**src/rtl/piso_stream_if.sv**
```systemverilog
// rtl/piso_stream_if.sv - Parallel-word input and serial-beat output handshake bundle for piso_stream.
interface piso_stream_if #(
    parameter int N = 1344,
    parameter int M = 64
);
    localparam int W  = N / M;
    localparam int CW = $clog2(W + 1);

    logic          in_valid;
    logic          in_ready;
    logic [N-1:0]  in_data;
    logic [CW-1:0] in_len;
    logic          in_msb_first;
    logic          abort;
    logic          out_valid;
    logic          out_ready;
    logic [M-1:0]  out_data;
    logic          out_last;
    logic          busy;

    modport slave (
        input  in_valid, in_data, in_len, in_msb_first, abort, out_ready,
        output in_ready, out_valid, out_data, out_last, busy
    );

    modport master (
        output in_valid, in_data, in_len, in_msb_first, abort, out_ready,
        input  in_ready, out_valid, out_data, out_last, busy
    );
endinterface

```
**src/rtl/piso_stream.sv**
```systemverilog
// rtl/piso_stream.sv - N-bit parallel word to M-bit beat serializer with zero-bubble reload and abort.
module piso_stream #(
    parameter int N = 1344,
    parameter int M = 64
) (
    input  logic           clk,
    input  logic           rst_n,
    piso_stream_if.slave   bus
);
    localparam int W  = N / M;
    localparam int CW = $clog2(W + 1);

    generate
        if (N % M != 0) begin : g_bad_width
            $error("piso_stream: N must be a multiple of M");
        end
    endgenerate

    typedef enum logic {S_IDLE, S_SHIFT} state_t;

    state_t        r_state, w_state_nxt;
    logic [N-1:0]  r_sreg, w_sreg_nxt;
    logic [CW-1:0] r_rem, w_rem_nxt;
    logic          r_msb, w_msb_nxt;
    // Holds in_ready low until the first edge after reset release.
    logic          r_alive;

    logic [CW-1:0] w_eff_len;
    logic          w_out_valid;
    logic          w_fire;
    logic          w_in_ready;
    logic          w_load;

    assign w_eff_len = ((bus.in_len == '0) || (bus.in_len > CW'(W))) ? CW'(W) : bus.in_len;

    always_comb begin
        w_state_nxt = r_state;
        w_sreg_nxt  = r_sreg;
        w_rem_nxt   = r_rem;
        w_msb_nxt   = r_msb;
        w_out_valid = (r_state == S_SHIFT);
        w_fire      = w_out_valid && bus.out_ready;
        w_in_ready  = 1'b0;
        if (!bus.abort) begin
            if (r_state == S_IDLE) w_in_ready = r_alive;
            else                   w_in_ready = w_fire && (r_rem == CW'(1));
        end
        w_load = bus.in_valid && w_in_ready;

        if (bus.abort) begin
            w_state_nxt = S_IDLE;
            w_rem_nxt   = '0;
        end else if (w_load) begin
            w_state_nxt = S_SHIFT;
            w_sreg_nxt  = bus.in_data;
            w_msb_nxt   = bus.in_msb_first;
            w_rem_nxt   = w_eff_len;
        end else if (w_fire) begin
            w_rem_nxt = r_rem - CW'(1);
            if (r_rem > CW'(1)) w_sreg_nxt = r_msb ? (r_sreg << M) : (r_sreg >> M);
            else                w_state_nxt = S_IDLE;
        end
    end

    always_ff @(posedge clk or negedge rst_n) begin
        if (!rst_n) begin
            r_state <= S_IDLE;
            r_sreg  <= '0;
            r_rem   <= '0;
            r_msb   <= 1'b0;
            r_alive <= 1'b0;
        end else begin
            r_state <= w_state_nxt;
            r_sreg  <= w_sreg_nxt;
            r_rem   <= w_rem_nxt;
            r_msb   <= w_msb_nxt;
            r_alive <= 1'b1;
        end
    end

    assign bus.in_ready  = w_in_ready;
    assign bus.out_valid = w_out_valid;
    assign bus.out_last  = w_out_valid && (r_rem == CW'(1));
    assign bus.busy      = (r_state == S_SHIFT);
    assign bus.out_data  = !w_out_valid ? '0 : (r_msb ? r_sreg[N-1 -: M] : r_sreg[M-1:0]);
endmodule

```
**src/flat_wrapper.sv**
```systemverilog
// flat-port wrapper written by rule: the top's interface ports become plain ports
module piso_stream_flat 
#(
    parameter int N = 1344,
    parameter int M = 64
)
  (clk, rst_n, bus_in_valid, bus_in_data, bus_in_len, bus_in_msb_first, bus_abort, bus_out_ready, bus_in_ready, bus_out_valid, bus_out_data, bus_out_last, bus_busy);
  piso_stream_if #(.N(N), .M(M)) bus_i ();
  input  logic clk;
  input  logic rst_n;
  input wire logic [$bits(bus_i.in_valid)-1:0] bus_in_valid;
  input wire logic [$bits(bus_i.in_data)-1:0] bus_in_data;
  input wire logic [$bits(bus_i.in_len)-1:0] bus_in_len;
  input wire logic [$bits(bus_i.in_msb_first)-1:0] bus_in_msb_first;
  input wire logic [$bits(bus_i.abort)-1:0] bus_abort;
  input wire logic [$bits(bus_i.out_ready)-1:0] bus_out_ready;
  output wire logic [$bits(bus_i.in_ready)-1:0] bus_in_ready;
  output wire logic [$bits(bus_i.out_valid)-1:0] bus_out_valid;
  output wire logic [$bits(bus_i.out_data)-1:0] bus_out_data;
  output wire logic [$bits(bus_i.out_last)-1:0] bus_out_last;
  output wire logic [$bits(bus_i.busy)-1:0] bus_busy;
  assign bus_i.in_valid = bus_in_valid;
  assign bus_i.in_data = bus_in_data;
  assign bus_i.in_len = bus_in_len;
  assign bus_i.in_msb_first = bus_in_msb_first;
  assign bus_i.abort = bus_abort;
  assign bus_i.out_ready = bus_out_ready;
  assign bus_in_ready = bus_i.in_ready;
  assign bus_out_valid = bus_i.out_valid;
  assign bus_out_data = bus_i.out_data;
  assign bus_out_last = bus_i.out_last;
  assign bus_busy = bus_i.busy;
  piso_stream #(.N(N), .M(M)) u_core (.clk(clk), .rst_n(rst_n), .bus(bus_i));
endmodule
```
**config.mk**
```make
export PLATFORM = asap7
export DESIGN_NAME = piso_stream_flat
export DESIGN_NICKNAME = d
export VERILOG_FILES = /design/src/rtl/piso_stream_if.sv /design/src/rtl/piso_stream.sv /design/src/flat_wrapper.sv
export SDC_FILE = /design/constraint.sdc
export NUM_CORES = 2
export LEC_CHECK = 0
export BUFFER_PORTS_ARGS = -buffer_cell BUFx4_ASAP7_75t_R
export CORE_UTILIZATION = 55
export CORNER = TC
export CTS_CLUSTER_SIZE = 16
export DETAILED_ROUTE_END_ITERATION = 12
export PLACE_DENSITY = 0.78
export SLEW_MARGIN = 20
export SYNTH_ARGS = -nofsm -noshare
export SYNTH_HDL_FRONTEND = slang
export SYNTH_SLANG_ARGS = --single-unit
```
**constraint.sdc**
```tcl
# times in ps, capacitances in fF
create_clock -name clk -period 950 [get_ports clk]
set_input_delay 190 -clock clk [delete_from_list [all_inputs] [get_ports clk]]
set_output_delay 190 -clock clk [all_outputs]
set_load 2 [all_outputs]
```
# Word level (Yosys, flattened, before mapping)
# Index checks and enable logic that the tools add are counted.
[word_totals] regBits=1352 output_inout_bits=68
[op_classes] n_addsub=1 magnitude_cmp=2 n_eq_ne=2 mux=16 bitwise=1 reduce_logical=12
[op_table] op="1344-bit two-way mux" count=4
[op_table] op="64-bit two-way mux" count=2
[op_table] op="5-bit two-way mux" count=4
[op_table] op="1-bit two-way mux" count=6
[op_table] op="5-bit by 1-bit equality test with 1-bit output, second input constant" count=1
[op_table] op="5-bit by 1-bit > comparator with 1-bit output, second input constant" count=1
[op_table] op="5-bit > comparator, second input constant" count=1
[op_table] op="5-bit logical NOT" count=1
[op_table] op="5-bit by 1-bit subtractor with 5-bit output, second input constant" count=1
[op_table] op="1-bit logical AND" count=4
[op_table] op="2-bit AND reduction" count=2
[op_table] op="2-bit nonzero test" count=2
[op_table] op="3-bit by 2-bit != test with 1-bit output, second input constant" count=1
[op_table] op="3-bit AND reduction" count=1
[op_table] op="3-bit nonzero test" count=1
[op_table] op="1-bit logical OR" count=1
[op_table] op="1-bit NOT" count=1

# Logic depth before layout (Yosys ltp)
[logic_depth] depth_word=7 depth_mapped=8 depth_no_buf=5

# Least setup slack after synthesis
# OpenSTA, ideal clock, no wires.
[synth_path] path_kind="in2out" from="input port bus_abort" to="output port bus_in_ready" arrival_ps=337.5 slack_ps=422.5 stages=6 n_path_buf=3 cell_sequence="INVx1 > AND5x2 > OR2x6 > BUFx6f > BUFx4f > BUFx4f"
[synth_via] elab_chain_len=1
[synth_lines] element="start, declared" line="flat_wrapper.sv:15" source="input wire logic [$bits(bus_i.abort)-1:0] bus_abort;"
[synth_lines] element="1-bit two-way mux" line="piso_stream.sv:44" source="if (!bus.abort) begin"
[synth_lines] element="end, declared" line="flat_wrapper.sv:17" source="output wire logic [$bits(bus_i.in_ready)-1:0] bus_in_ready;"
# No other way between the ends.

# Final worst setup path
[layout_path] from="register u_core.r_msb" to="output port bus_out_data[24]"
[layout_via] elab_chain_len=2
[layout_lines] element="start, declared" line="piso_stream.sv:24" source="logic r_msb, w_msb_nxt;"
[layout_lines] element="start signal, assigned" line="piso_stream.sv:76" source="r_msb <= w_msb_nxt;"
[layout_lines] element="64-bit two-way mux (2 in a row)" line="piso_stream.sv:85" source="assign bus.out_data = !w_out_valid ? '0 : (r_msb ? r_sreg[N-1 -: M] : r_sreg[M-1:0]);"
[layout_lines] element="end, declared" line="flat_wrapper.sv:19" source="output wire logic [$bits(bus_i.out_data)-1:0] bus_out_data;"
# No other way between the ends.

==> impl_metrics.env <==
export IMPL_area_delta_synth_final_pct=16.8
export IMPL_final_hold_viol_count=0
export IMPL_drt_first_pass_iters=7
export IMPL_grt_max_degree=232
export IMPL_crit_path_end_kind="output pin"
export IMPL_critPathRequiredTime_ps=760
export IMPL_p_total_mw=7.65
export IMPL_violations="slew limit"
export IMPL_avgSynthCellArea_um2=0.137
export IMPL_grt_use_total=0.224
export IMPL_peakVddDrop_v=0.00321
export IMPL_finClkSkew_ps=14.9
export IMPL_fill_cells=11700
export IMPL_viasPerCell=9.62
export IMPL_grt_pass1_vias=94100
export IMPL_clock_latency_ps=109
export IMPL_start_util=0.552
export IMPL_core_um2=2290
export IMPL_wl_m4_um=11800
export IMPL_worstPathMaxFanout=121
export IMPL_via_count=112000
export IMPL_cts_tree="built"
export IMPL_endpoint="bus_out_data[24]"
export IMPL_grt_ovfl_total=0
export IMPL_wl_per_cell_um=4.22
export IMPL_ys_types=30
export IMPL_r2r_end="u_core.r_sreg[1125]"
export IMPL_power_leakage_nw=1100
export IMPL_reg2reg_from="u_core.r_msb"
export IMPL_preCtsSetupSlack_ps=330
export IMPL_drive_above_1_share=0.385
export IMPL_crit_type="flip-flop to output pin"
export IMPL_die_w_um=49.9
export IMPL_postRouteAntennaNets=0
export IMPL_cp_startpoint="u_core.r_msb"
export IMPL_dpl_cell_area_um2=1420
export IMPL_ys_ff_latch=1352
export IMPL_postLayoutCellArea_um2=1470
export IMPL_io_pins=1423
export IMPL_synth_seq_area_share=0.406
export IMPL_ctsHtreeMaxLevel=3
export IMPL_r2r_slack_ps=282
export IMPL_num_rows=177
export IMPL_clockBufferDepth=3
export IMPL_cts_root_buf="BUFx16f"
export IMPL_diodes=0
export IMPL_wl_m3_um=23200
export IMPL_whs_ps=82.6
export IMPL_cts_hold_buf=0
export IMPL_setup_viol=0
export IMPL_maxSlewViolCount=142
export IMPL_max_freq_mhz=1390
export IMPL_dieArea_um2=2490
export IMPL_clk_pin_slew_ps=15
export IMPL_multi_input_comb_area_um2=612
export IMPL_tightest_slew_ps=360
export IMPL_port_buffers=1422
export IMPL_dp_hpwl_um=36600
export IMPL_slew_headroom=-0.126
export IMPL_nNetsFinal=12600
export IMPL_cts_buffers=94
export IMPL_reg2regPathDepth=8
export IMPL_drt_wl_total_um=49300
export IMPL_syn_inst=9234
export IMPL_hold_path_class="input port to asynchronous set/reset pin"
export IMPL_period_minus_slack_ps=720
export IMPL_cp_start_kind="flip-flop"
export IMPL_syn_area_um2=1260
export IMPL_status="complete, but fails checks"
export IMPL_drt_iter0_markers=6337
export IMPL_post_route_period_util=0.758
export IMPL_drc=0
export IMPL_cts_setup_buffers=0
export IMPL_rsz0062_at_grt="no"
export IMPL_globalplace_congestion=0.694
export IMPL_yosysWarnings=1
export IMPL_finalCoreUtilization=0.644
export IMPL_layout_cells_non_filler=11700
export IMPL_numPlacedInstances=11500
export IMPL_ctsResizeCount=0
export IMPL_seq_area_um2=513
export IMPL_cts_sinks=1352
export IMPL_m2_length_um=11000
export IMPL_drv_cap=0
export IMPL_die_h_um=49.9
export IMPL_setup_ws_ps=230
export IMPL_critPathArrivalTime_ps=530
export IMPL_grt_pass1_wl_um=66100
export IMPL_final_setup_tns_ps=0
export IMPL_powerDensity_nw_per_um2=5190
worst min path at each step:
stage          slack, ps                  end  cells after the start
2_1_floorplan         82  u_core.r_sreg[1280]                      2
3_3_place_gp          85  u_core.r_sreg[1337]                      2
3_5_place_dp          86  u_core.r_sreg[1340]                      2
4_1_cts               78    u_core.r_sreg[98]                      1
5_1_grt               76    u_core.r_sreg[84]                      1
6_report              83    u_core.r_sreg[84]                      1
routing by layer:
| layer | part of all wire | global-route usage |
|---|---|---|
| M2 | 0.22 | 0.440 |
| M3 | 0.47 | 0.443 |
| M4 | 0.24 | 0.147 |
| M5 | 0.066 | 0.0819 |
| M6 | 0.0010 | 0.000442 |
| M7 | 0.00034 | 0.000575 |
cell usage in the layout (no fill, tap or decap), drive strengths merged:
cell / netlist / layout
AOI21: 64 / 64
AO221: 1218 / 1218
NOR2: 66 / 66
OAI21: 2 / 2
TIEHI: 1 / 1353
OR4: 1 / 1
OA211: 1344 / 1344
AND3: 72 / 72
AO32: 4 / 4
AO211: 1 / 1
CKINVDC: 0 / 2
AND4: 3 / 3
OA21: 1281 / 1281
XNOR2: 2 / 2
INV: 1354 / 1357
AOI211: 1 / 1
OR3: 131 / 131
DFFASRHQN: 1352 / 1352
BUF: 1040 / 1682
AO21: 4 / 4
OR2: 3 / 3
AND5: 1 / 1
NAND2: 1285 / 1285
AND2: 3 / 3
AOI221: 1 / 1
cell type report:
type | instances | share of cell area
flip-flops and latches | 1352 | 0.348
well taps | 443 | 0.00877
clock inverters | 5 | 0.000772
inverters | 1354 | 0.0402
clock buffers | 96 | 0.0278
repair buffers | 1586 | 0.119
multi-input cells | 5487 | 0.415
tie cells | 1353 | 0.0402
sequential cells by signal, indices dropped and copies added, names as in the netlist:
register and count:
u_core.r_sreg 1344, u_core.r_rem 5, u_core.bus.busy 1, u_core.r_alive 1
u_core.r_msb 1
power breakdown:
| part | switching [mW] | internal, mW | total [mW] |
|---|---|---|---|
| Clock | 0.643 | 0.983 | 1.63 |
| Sequential | 0.532 | 2.46 | 3.00 |
| Combinational | 1.60 | 1.43 | 3.03 |
synth_stat cells, drive strengths merged:
| master | number | share of area |
|---|---|---|
| OA21 | 1281 | 0.10 |
| AOI211 | 1 | 0.00014 |
| NAND2 | 1285 | 0.089 |
| DFFASRHQN | 1352 | 0.41 |
| AND3 | 72 | 0.0051 |
| OR3 | 131 | 0.0091 |
| AO32 | 4 | 0.00037 |
| BUF | 1040 | 0.062 |
| XNOR2 | 2 | 0.00025 |
| AO21 | 4 | 0.00028 |
| AO221 | 1218 | 0.14 |
| AND4 | 3 | 0.00024 |
| OR4 | 1 | 0.000081 |
| AOI221 | 1 | 0.00016 |
| AO211 | 1 | 0.00018 |
| AOI21 | 64 | 0.0059 |
| OR2 | 3 | 0.00028 |
| OAI21 | 2 | 0.00018 |
| AND5 | 1 | 0.00023 |
| INV | 1354 | 0.047 |
| TIEHI | 1 | 0.000035 |
| AND2 | 3 | 0.00021 |
| OA211 | 1344 | 0.12 |
| NOR2 | 66 | 0.0046 |
cell families (layout without fill, tap and decap cells):
kind of cell,Yosys count,after routing,share of synthesized area
xor gates and xnor gates,2,2,0.000254
AOI/OAI and AO/OA,3920,3920,0.376
other,1,1353,0.0000347
buffers and inverters,2394,3041,0.109
and+or+nand+nor,1565,1565,0.109
DFF,1352,1352,0.406
worst max-delay path: stages, from the launching register on:
cell and delay, ps:
DFFASRHQNx1 144, BUFx10 75, NAND2x1 69, OA211x2 39, BUFx4 28
No activity file was read; power rests on OpenSTA's default activity.
